**src/rtl/serial_sub_pkg.sv**
```systemverilog
// Shared types for the bit-serial subtractor.
// FSM state encoding; 2'd3 is unused and recovers to idle.
package serial_sub_pkg;

  typedef enum logic [1:0] {
    S_IDLE  = 2'd0,
    S_SHIFT = 2'd1,
    S_DONE  = 2'd2
  } state_e;

  localparam int DEF_WIDTH = 8;

endpackage

```
**src/rtl/full_subtractor_cell.sv**
```systemverilog
// One-bit full subtractor built from gate primitives.
// d = a ^ b ^ bin, bo = (~a & b) | (~(a ^ b) & bin).
module full_subtractor_cell (
  input  logic a,
  input  logic b,
  input  logic bin,
  output logic d,
  output logic bo
);

  logic t;
  logic na;
  logic nt;
  logic x1;
  logic x2;

  xor g_t  (t, a, b);
  xor g_d  (d, t, bin);
  not g_na (na, a);
  and g_x1 (x1, na, b);
  not g_nt (nt, t);
  and g_x2 (x2, nt, bin);
  or  g_bo (bo, x1, x2);

endmodule

```
**src/rtl/serial_full_subtractor.sv**
```systemverilog
// Bit-serial a - b - bin, LSB first, one bit per enabled clock.
// One full-subtractor cell plus a registered borrow.
module serial_full_subtractor
  import serial_sub_pkg::*;
#(
  parameter int WIDTH = DEF_WIDTH
) (
  input  logic             clk,
  input  logic             rst_n,
  input  logic             ena,
  input  logic             start,
  input  logic [WIDTH-1:0] a,
  input  logic [WIDTH-1:0] b,
  input  logic             bin,
  output logic             busy,
  output logic             done,
  output logic [WIDTH-1:0] diff,
  output logic             bout
);

  localparam int CW = $clog2(WIDTH);
  localparam logic [CW-1:0] LAST = CW'(WIDTH - 1);

  state_e           state_q, state_d;
  logic [CW-1:0]    cnt_q, cnt_d;
  logic [WIDTH-1:0] opa_q, opa_d;
  logic [WIDTH-1:0] opb_q, opb_d;
  logic [WIDTH-1:0] diff_q, diff_d;
  logic             borrow_q, borrow_d;
  logic             bout_q, bout_d;
  logic             accept;
  logic             cell_d;
  logic             cell_bo;

  full_subtractor_cell u_cell (
    .a   (opa_q[0]),
    .b   (opb_q[0]),
    .bin (borrow_q),
    .d   (cell_d),
    .bo  (cell_bo)
  );

  // Next-state: accept/load, one bit step per enabled SHIFT cycle.
  always_comb begin
    state_d  = state_q;
    cnt_d    = cnt_q;
    opa_d    = opa_q;
    opb_d    = opb_q;
    diff_d   = diff_q;
    borrow_d = borrow_q;
    bout_d   = bout_q;
    accept   = ena & start &
               ((state_q == S_IDLE) | (state_q == S_DONE));
    if (accept) begin
      state_d  = S_SHIFT;
      cnt_d    = '0;
      opa_d    = a;
      opb_d    = b;
      borrow_d = bin;
      diff_d   = '0;
      bout_d   = 1'b0;
    end else if (ena) begin
      case (state_q)
        S_IDLE: state_d = S_IDLE;
        S_SHIFT: begin
          diff_d   = {cell_d, diff_q[WIDTH-1:1]};
          opa_d    = opa_q >> 1;
          opb_d    = opb_q >> 1;
          borrow_d = cell_bo;
          cnt_d    = cnt_q + 1'b1;
          if (cnt_q == LAST) begin
            bout_d  = cell_bo;
            state_d = S_DONE;
          end
        end
        S_DONE:  state_d = S_IDLE;
        default: state_d = S_IDLE;
      endcase
    end
  end

  // State and datapath registers, async active-low reset.
  always_ff @(posedge clk or negedge rst_n) begin
    if (!rst_n) begin
      state_q  <= S_IDLE;
      cnt_q    <= '0;
      opa_q    <= '0;
      opb_q    <= '0;
      diff_q   <= '0;
      borrow_q <= 1'b0;
      bout_q   <= 1'b0;
    end else begin
      state_q  <= state_d;
      cnt_q    <= cnt_d;
      opa_q    <= opa_d;
      opb_q    <= opb_d;
      diff_q   <= diff_d;
      borrow_q <= borrow_d;
      bout_q   <= bout_d;
    end
  end

  assign busy = (state_q == S_SHIFT);
  assign done = (state_q == S_DONE);
  assign diff = diff_q;
  assign bout = bout_q;

endmodule

```
**config.mk**
```make
export PLATFORM = ihp-sg13g2
export DESIGN_NAME = serial_full_subtractor
export DESIGN_NICKNAME = d
export VERILOG_FILES = /design/src/rtl/serial_sub_pkg.sv /design/src/rtl/full_subtractor_cell.sv /design/src/rtl/serial_full_subtractor.sv
export SDC_FILE = /design/constraint.sdc
export NUM_CORES = 1
export LEC_CHECK = 0
export BUFFER_PORTS_ARGS = -buffer_cell sg13g2_buf_2
export CAP_MARGIN = 30
export CORE_MARGIN = 35
export CORE_UTILIZATION = 49
export DETAILED_ROUTE_END_ITERATION = 12
export PLACE_DENSITY = 0.83
export SETUP_SLACK_MARGIN = 0.1
export SYNTH_ARGS = -nofsm -noshare
export SYNTH_HDL_FRONTEND = slang
export SYNTH_SLANG_ARGS = --single-unit
```
**constraint.sdc**
```tcl
create_clock -name clk -period 0.8 [get_ports clk]
set_clock_uncertainty 0.1 [all_clocks]
set_input_delay 0.16 -clock clk [delete_from_list [all_inputs] [get_ports clk]]
set_output_delay 0.16 -clock clk [all_outputs]
set_load 0.02 [all_outputs]
```
==> results.py, run 1 <==
metrics = {
    "run_status": {
        "status": "finished, violations left",
        "violations": "setup timing",
    },
    "grt": {
        "antenna_found_initial": 0,
        "grtUsagemetal2_pct": 10.64,
        "grt_use_metal4_pct": 0.08834,
        "grtUsagemetal3_pct": 6.656,
        "grt_pass1_wl_um": 9432,
        "busiest_layer": "Metal2",
        "grt_util_all_layers_pct": 4.240,
        "grt_max_degree": 9,
        "grt_pass1_vias": 1394,
        "grt_overflow": 0,
    },
    "worst_hold_path": {
        "worst_hold_path_type": "input pin to flop",
    },
    "worst_setup_path": {
        "crit_family": "simple AND/OR/NAND/NOR gates",
        "crit_arrival_ns": 0.99,
        "cp.required_ns": 0.80,
        "cp-end-kind": "flop",
        "crit_path_top_delay_cell": "dfrbpq_2",
        "worstSetupPathType": "flop to flop",
        "cp_cell_sequence": "nor2b_2, and2_2, buf_1, nand2_2, mux2_1",
        "path_buf_inv": 1,
        "critPathLaunchType": "flop",
        "cp_slowest_stage_delay_ns": 0.20,
        "worstPathMaxFanout": 5,
    },
    "finish": {
        "area_growth_syn_to_layout_pct": 44.41,
        "layout.nets": 256,
        "finalNonFillerCells": 240,
        "diodes": 0,
        "drive_above_1_share_pct": 44.58,
    },
    "synthesis": {
        "ys_seq_elements": 31,
        "syn-num-nets": 173,
        "ys_seq_area_share_pct": 56.68,
        "synth_ff_type": "dfrbpq_1",
        "yosysUniqueCellTypes": 25,
        "synth_comb_area_leader": "compound AO/OA/AOI/OAI gates",
        "ys_warn_count": 1,
        "synth_xor_area_share_pct": 2.167,
        "synthMuxAreaShare_pct": 0.6772,
        "yosysTopAreaCellShare_pct": 56.68,
        "synthTopCellsByArea": "dfrbpq_1, a22oi_1, o21ai_1",
        "netlist_instances": 152,
        "synth_compound_area_share_pct": 19.07,
        "synth_area_leader_cell": "dfrbpq_1",
        "syn_area_um2": 2680,
        "avgSynthCellArea_um2": 17.63,
        "synthSimpleGateAreaFrac_pct": 12.60,
    },
    "drt": {
        "drt-total-wl_um": 6482,
        "dr.pass1.iters": 4,
        "dr.first_iter.drc_count": 91,
        "ant_nets": 0,
        "routedWlPerCell_um": 27.01,
        "drc": 0,
        "route.vias.total": 1390,
        "avgViaCountPerCell": 5.792,
    },
    "die": {
        "die_area_um2": 20720,
        "row_count": 18,
        "core_region_area_um2": 4997,
        "ios": 32,
        "die_w_um": 144.0,
        "tap_cells": 0,
        "fp.dieH_um": 144.0,
        "initial_core_util_pct": 53.63,
    },
    "clock_tree": {
        "clock_latency_ns": 0.22,
        "path_clk_slew_ns": 0.04,
        "clk_path_buf_depth": 2,
        "cts.sinks": 31,
        "cts-root-buf": "buf_4",
        "htree_levels": 3,
        "cts_tree": "built",
        "hold_buffers": 0,
        "cts_buffers": 9,
    },
    "timing": {
        "finalSetupViolCount": 32,
        "hold_viol_final": 0,
        "min_period_ns": 0.9901,
        "max_freq_mhz": 1010,
        "slew_headroom_pct": 92.98,
        "setup_tns_ns": -4.714,
        "drv_fanout": 0,
        "report.final.slew_viol_count": 0,
        "rsz0062_at_grt": "yes",
        "tightest_slew_ns": 0.1759,
        "min_period_over_period_pct": 123.8,
        "setup_slack_ns": -0.1901,
    },
    "power": {
        "p_per_area_nw_per_um2": 1666,
        "p_leak_uw": 0.1080,
        "vdd_drop_max_v": 0.01795,
    },
    "placed_design": {
        "place.gp.congestion": 0.5105,
        "io_buffers": 31,
        "hpwl_um": 4748,
        "post-place-cells": 207,
    },
    "job": {
        "cap_viol_max_count": 0,
    },
}
## worst reg2reg max path, stage by stage (launching register included)
cell and delay, ns:
dfrbpq_2 0.20, nor2b_2 0.11, and2_2 0.17, buf_1 0.10, nand2_2 0.06, mux2_1 0.14
## where the power goes
group / total (uW) / switching, uW / internal (uW)
logic: 2230 / 1010 / 1210
registers: 3330 / 307 / 3020
clock network: 895 / 396 / 499
## synth_stat cells, types with 2 or more instances
cell	count
inv_1	20
xnor2_1	4
and2_1	3
o21ai_1	17
nand2_2	2
buf_2	2
a21oi_2	4
nor2_1	4
a22oi_1	16
buf_8	4
nand3b_1	2
dfrbpq_1	31
nor2b_2	2
nand2_1	19
a21o_1	2
a21oi_1	11
## registers in the layout, indices dropped and copies added, names as in the netlist
signal and count:
cnt_q 3, borrow_q 1, opb_q 8, opa_q 8, state_q 2, diff 8, bout 1
## cell type report
| type | instances | area [um2] |
|---|---|---|
| clock buffer | 15 | 174.2 |
| multi-input combinational | 94 | 988.8 |
| sequential | 31 | 1542 |
| fill | 204 | 1127 |
| clock inverter | 1 | 5.443 |
| timing repair buffer | 79 | 1049 |
| inverter | 20 | 110.7 |
## layout by cell type (no fill, tap or decap), types with 2 or more instances in the layout
master	count
and2_1	2
buf_8	25
nand2_1	11
xnor2_1	4
dfrbpq_2	13
and2_2	2
a21oi_2	8
nor2b_2	2
nand2_2	10
a21oi_1	7
dfrbpq_1	18
inv_1	20
buf_1	26
nand3b_1	2
a21o_1	2
a22oi_1	16
buf_2	33
o21ai_1	17
nor2_2	3
buf_4	10
## path summary, 6_finish.rpt
| check | from | to | slack [ns] | cells after the start |
|---|---|---|---|---|
| setup / recovery | state_q[0] | bout | -0.19 | 5 |
| hold / removal | b[4] | opb_q[4] | 0.02 | 3 |
| setup reg to reg | state_q[0] | bout | -0.19 | 5 |
| hold reg to reg | opb_q[6] | opb_q[6] | 0.20 | 2 |
| max in group asynchronous | rst_n | bout | 0.34 | 3 |
| min in group asynchronous | rst_n | diff[6] | 0.11 | 2 |
## repair_timing
item,in CTS,in global routing
pin swaps,12,16
resized for setup,38,17
setup buffers,13,4
cloned,0,0
endpoints found under the setup margin,42,42
## metal layers
metal,vias up,wire [um],share of wire [%]
Metal1,709,-,-
Metal2,637,3591,55
Metal3,42,2717,42
Metal4,2,170,2.6
Metal5,-,3,0.046
## per-stage QoR
stage	total power, uW	setup slack, ns	instance area, um2	hold WS [ns]	util, %
finish	6449	-0.1901	3870	0.02129	77.45
global route	6737	-0.2196	3870	0.01059	77.45
CTS	6292	-0.1568	3754	0.01406	75.13
detailed placement	4847	-0.2277	3235	0.1867	64.74
global placement	4721	-0.2028	3235	0.1815	64.74
floorplan	4205	-0.1679	2722	0.1338	-
## cells by family (layout without fill, tap and decap cells)
group	after synthesis	count (layout)
AOI/OAI and AO/OA	50	50
and+or+nand+nor	39	39
DFF	31	31
buffers and inverters	27	115
xor gates and xnor gates	4	4
muxes	1	1
Note: power is estimated with default switching activity, not from simulation.
==> run 2: changes to the inputs <==
Settings changed: CTS_BUF_LIST set to sg13g2_buf_16, PLACE_DENSITY 0.83 to 0.77.
==> run 2 against run 1 <==
The flow still finishes with violations (setup timing); highest routed layer is now Metal4; critical path depth grew 2; die area is the same; first-iteration DRC count grew 22%; largest power group unchanged; count of clock-buffer cells in the layout shrank 6.
==> results.py, run 2 (synthesis results as in run 1) <==
metrics = {
    "power": {
        "vdd_drop_max_v": 0.01409,
        "p_per_area_nw_per_um2": 1935,
        "p_total_uw": 7921,
        "p_leak_uw": 0.1076,
    },
    "worst_setup_path": {
        "r2r_slack_ns": -0.20,
        "cp_slowest_stage_delay_ns": 0.19,
        "cp-endpoint": "opb_q[5]",
        "critPathLaunchType": "flop",
        "crit_start": "state_q[1]",
        "cp_common_cell": "buf_1",
        "cp.required_ns": 0.73,
        "worstPathMaxFanout": 4,
        "crit_path_top_delay_cell": "dfrbpq_2",
        "reg2reg_from": "state_q[1]",
        "crit_arrival_ns": 0.93,
        "r2r-end": "opb_q[5]",
        "cp_cell_sequence": "nand3b_1, buf_4, buf_8, nand2_2, buf_1, buf_1, o21ai_1",
        "worstSetupPathType": "flop to flop",
        "worst_r2r_path_depth": 7,
        "cp-end-kind": "flop",
    },
    "clock_tree": {
        "clk_path_buf_depth": 2,
        "cts_buffers": 9,
        "cts-root-buf": "buf_16",
        "cts_tree": "built",
        "htree_levels": 3,
        "cts.sinks": 31,
        "path_clk_slew_ns": 0.02,
        "hold_buffers": 0,
        "clock_latency_ns": 0.16,
    },
    "placed_design": {
        "post-place-cells": 208,
        "hpwl_um": 4356,
        "place.gp.congestion": 0.5130,
        "io_buffers": 31,
        "dpl_worst_slack_ns": -0.2125,
    },
    "drt": {
        "route.vias.total": 1460,
        "drc": 0,
        "dr.first_iter.drc_count": 111,
        "drt-total-wl_um": 7145,
        "routedWlPerCell_um": 29.90,
        "avgViaCountPerCell": 6.109,
        "ant_nets": 0,
        "dr.pass1.iters": 4,
    },
    "die": {
        "core_region_area_um2": 4997,
        "fp.dieH_um": 144.0,
        "tap_cells": 0,
        "ios": 32,
        "die_area_um2": 20720,
        "row_count": 18,
        "initial_core_util_pct": 53.63,
        "die_w_um": 144.0,
    },
    "worst_hold_path": {
        "worst_hold_path_type": "input pin to flop",
    },
    "finish": {
        "nFillCells": 159,
        "drive_above_1_share_pct": 41.42,
        "final_util_pct": 81.92,
        "layout_commonest_cell": "buf_2",
        "layout.nets": 256,
        "area_growth_syn_to_layout_pct": 52.74,
        "mostFrequentLayoutCells": "buf_2, inv_1, buf_1",
        "finalNonFillerCells": 239,
        "diodes": 0,
    },
    "timing": {
        "min_period_ns": 1.001,
        "max_freq_mhz": 999.5,
        "tightest_slew_ns": 0.1383,
        "setup_slack_ns": -0.2005,
        "min_period_over_period_pct": 125.1,
        "report.final.slew_viol_count": 0,
        "hold_viol_final": 0,
        "drv_fanout": 0,
        "rsz0062_at_grt": "yes",
        "slew_headroom_pct": 94.48,
        "setup_tns_ns": -5.058,
        "finalSetupViolCount": 33,
    },
    "grt": {
        "grt_pass1_wl_um": 10250,
        "grt_pass1_vias": 1444,
        "grt_overflow": 0,
        "grt_util_all_layers_pct": 4.664,
        "grt_max_degree": 9,
        "antenna_found_initial": 0,
    },
    "job": {
        "cap_viol_max_count": 0,
    },
    "run_status": {
        "violations": "setup timing",
        "status": "finished, violations left",
    },
}
## run 2: changes by cell type in the layout (fill, tap and decap cells not counted)
cell      change
a21oi_1       -3
buf_8         -3
a21oi_2       +3
nor2_1        +1
dfrbpq_1      +3
inv_2         -1
buf_4         -7
dfrbpq_2      -3
nor2_2        -1
buf_2         -5
inv_1         +6
buf_16        +9
## run 2: what timing repair did
action / CTS / global route
resized for setup: 40 / 8
hold endpoints to repair: 0 / 0
pin swaps: 14 / 7
cloned: 0 / 0
setup endpoints to repair: 42 / 40
setup buffers: 15 / 1
## run 2: cell type report
cell class              instances  area, um2  area share, %
multi-input cells              94       1002          24.47
clock inverters                 6      32.66         0.7979
repair buffers                 79       1005          24.56
clock buffers                   9      408.2          9.973
flip-flops and latches         31       1537          37.54
inverters                      20      108.9          2.660
## run 2: worst min-delay path by stage
stage	startpoint	endpoint	slack, ns	depth (start not counted)
after floorplan	ena	state_q[1]	0.13	1
after global placement	diff[0]	diff[0]	0.18	2
after detailed placement	opb_q[2]	opb_q[2]	0.19	2
after CTS	b[2]	opb_q[2]	0.08	3
after global routing	b[2]	opb_q[2]	0.09	3
final	b[6]	opb_q[6]	0.09	3
## run 2: metrics by stage
step | hold WS [ns] | cell area (um2)
detailed placement | 0.1888 | 3193
finish | 0.08966 | 4093
global route | 0.09021 | 4093
CTS | 0.07776 | 4037
global placement | 0.1809 | 3193
floorplan | 0.1338 | 2722
## run 2: power by group
group          switching [uW]  internal, uW
Combinational            1070          1250
Sequential                326          3020
Clock                     606          1650
## run 2: per-layer routing
metal / vias to the layer above / wire, um / global-route usage, %
Metal1: 709 / - / -
Metal2: 678 / 3809 / 12.79
Metal3: 73 / 2912 / 6.552
Metal4: 0 / 422 / 0
Metal5: - / 0 / 0
## run 2: critical path: cells and delay by family, from the launching register on
| family | cells | cell delay, ns |
|---|---|---|
| flops | 1 | 0.19 |
| compound gates | 1 | 0.08 |
| buf+inv | 4 | 0.34 |
| simple gates | 2 | 0.16 |
==> run 3: changes to the inputs <==
Settings changed: SKIP_CTS_REPAIR_TIMING set to 1.
==> run 3 against run 2 <==
Utilization is 0.98 points lower; first-iteration DRC count is 16% higher; register-to-register slack better by 0.02 ns; cell count stayed put; the run still ends with setup timing unresolved; sequential cell count unchanged; combinational power fell by 6%; largest cell class unchanged.
==> results.py, run 3 (synthesis results as in run 1) <==
metrics = {
    "power": {
        "p_leak_uw": 0.1093,
        "power_frac_clock_pct": 28.8,
        "power.switching_uw": 1922,
        "vdd_drop_max_v": 0.02475,
        "p_int_uw": 5859,
        "switching_share_pct": 24.70,
        "p_per_area_nw_per_um2": 1924,
        "pwr-share-seq_pct": 43.1,
        "combinationalPowerShare_pct": 28.1,
    },
    "drt": {
        "drc": 0,
        "route.vias.total": 1425,
        "dr.pass1.iters": 4,
        "ant_nets": 0,
        "avgViaCountPerCell": 5.962,
        "dr.first_iter.drc_count": 129,
        "routedWlPerCell_um": 27.93,
        "drt-total-wl_um": 6675,
    },
    "die": {
        "core_region_area_um2": 4997,
        "initial_core_util_pct": 53.63,
        "tap_cells": 0,
        "ios": 32,
        "die_w_um": 144.0,
        "fp.dieH_um": 144.0,
        "row_count": 18,
        "die_area_um2": 20720,
    },
    "timing": {
        "drv_fanout": 0,
        "whs_ns": 0.08603,
        "min_period_ns": 0.9836,
        "slew_headroom_pct": 94.33,
        "hold_viol_final": 0,
        "rsz0062_at_grt": "yes",
        "tightest_slew_ns": 0.1421,
        "finalSetupViolCount": 33,
        "max_freq_mhz": 1017,
        "setup_slack_ns": -0.1836,
        "report.final.slew_viol_count": 0,
        "min_period_over_period_pct": 122.9,
    },
    "clock_tree": {
        "cts_tree": "built",
        "cts.sinks": 31,
        "htree_levels": 3,
        "clk_path_buf_depth": 2,
        "cts_buffers": 9,
        "clock_latency_ns": 0.16,
        "path_clk_slew_ns": 0.02,
        "cts-root-buf": "buf_16",
    },
    "worst_setup_path": {
        "cp.required_ns": 0.74,
        "crit_path_top_delay_cell": "dfrbpq_2",
        "worstPathMaxFanout": 6,
        "cp-end-kind": "flop",
        "r2r_slack_ns": -0.18,
        "cp_slowest_stage_delay_ns": 0.20,
        "worstSetupPathType": "flop to flop",
        "reg2reg_from": "state_q[0]",
        "critPathLaunchType": "flop",
        "worst_r2r_path_depth": 5,
        "r2r-end": "bout",
        "crit_arrival_ns": 0.93,
        "cp_cell_sequence": "nor2b_2, and2_2, buf_1, nand2_2, mux2_1",
    },
    "worst_hold_path": {
        "min_path_cells": 3,
        "worst_hold_path_type": "input pin to flop",
        "worst_hold_startpoint": "b[2]",
        "hold_end": "opb_q[2]",
    },
    "placed_design": {
        "io_buffers": 31,
        "hpwl_um": 4356,
        "dpl_worst_slack_ns": -0.2125,
        "place.gp.congestion": 0.5130,
        "post-place-cells": 208,
    },
    "finish": {
        "layout_commonest_cell": "buf_1",
        "diodes": 0,
        "drive_above_1_share_pct": 39.33,
        "area_growth_syn_to_layout_pct": 50.91,
        "nFillCells": 164,
        "mostFrequentLayoutCells": "buf_1, buf_2, inv_1",
        "finalNonFillerCells": 239,
        "layout.nets": 256,
    },
    "job": {
        "cap_viol_max_count": 0,
    },
    "run_status": {
        "status": "finished, violations left",
        "violations": "setup timing",
    },
    "grt": {
        "grt_pass1_vias": 1327,
        "antenna_found_initial": 0,
        "grt_pass1_wl_um": 8906,
        "grt_util_all_layers_pct": 4.030,
        "grt_max_degree": 9,
        "grt_overflow": 0,
    },
}
run 3: changes by cell type in the layout (fill, tap and decap cells not counted):
cell,previous run,this run
nor2b_2,2,3
a21oi_1,4,5
buf_4,3,2
a21oi_2,11,10
buf_8,22,20
nand2_2,10,8
nand2_1,11,13
buf_1,26,29
nor2b_1,1,0
run 3: layout make-up:
cell class              count  area, um2  area share (%)
clock buffers               9      408.2           10.09
inverters                  20      108.9           2.692
flip-flops and latches     31       1537           38.00
repair buffers             79      965.3           23.87
clock inverters             6      32.66          0.8075
multi-input cells          94      992.5           24.54
run 3: per-layer routing:
metal | global-route usage, % | vias up | wire (um)
Metal4 | 0 | 0 | 505
Metal1 | - | 709 | -
Metal2 | 10.71 | 646 | 3436
Metal5 | 0 | - | 0
Metal3 | 5.924 | 70 | 2732
run 3: worst max path at each step:
| stage | start | to | slack, ns | cells after the start |
|---|---|---|---|---|
| 2_1_floorplan | state_q[0] | opb_q[6] | -0.17 | 5 |
| 3_3_place_gp | ena | opb_q[5] | -0.19 | 6 |
| 3_5_place_dp | ena | opa_q[1] | -0.21 | 6 |
| 4_1_cts | state_q[1] | opa_q[3] | -0.22 | 6 |
| 5_1_grt | state_q[0] | opa_q[3] | -0.25 | 5 |
| 6_report | state_q[0] | bout | -0.18 | 5 |
run 3: power groups by stage:
stage / Clock (uW) / Combinational [uW] / Sequential, uW
floorplan: 0 / 881 / 3320
global placement: 0 / 1500 / 3240
detailed placement: 0 / 1550 / 3280
CTS: 2260 / 1590 / 3270
global route: 2330 / 2350 / 3400
finish: 2240 / 2180 / 3360
run 3: critical path, delay by kind of cell, from the launching register on:
kind	cells	cell delay, ns
flops	1	0.20
simple gates	3	0.32
mux	1	0.13
buf+inv	1	0.10
run 3: metrics by stage:
| stage | cell area (um2) | util [%] | TNS (ns) | total power [uW] |
|---|---|---|---|---|
| 6_report | 4044 | 80.94 | -4.697 | 7781 |
| 3_5_place_dp | 3193 | 63.91 | -5.497 | 4825 |
| 5_1_grt | 4044 | 80.94 | -6.085 | 8072 |
| 4_1_cts | 3634 | 72.73 | -4.093 | 7124 |
| 3_3_place_gp | 3193 | 63.91 | -4.672 | 4740 |
| 2_1_floorplan | 2722 | - | -3.444 | 4205 |
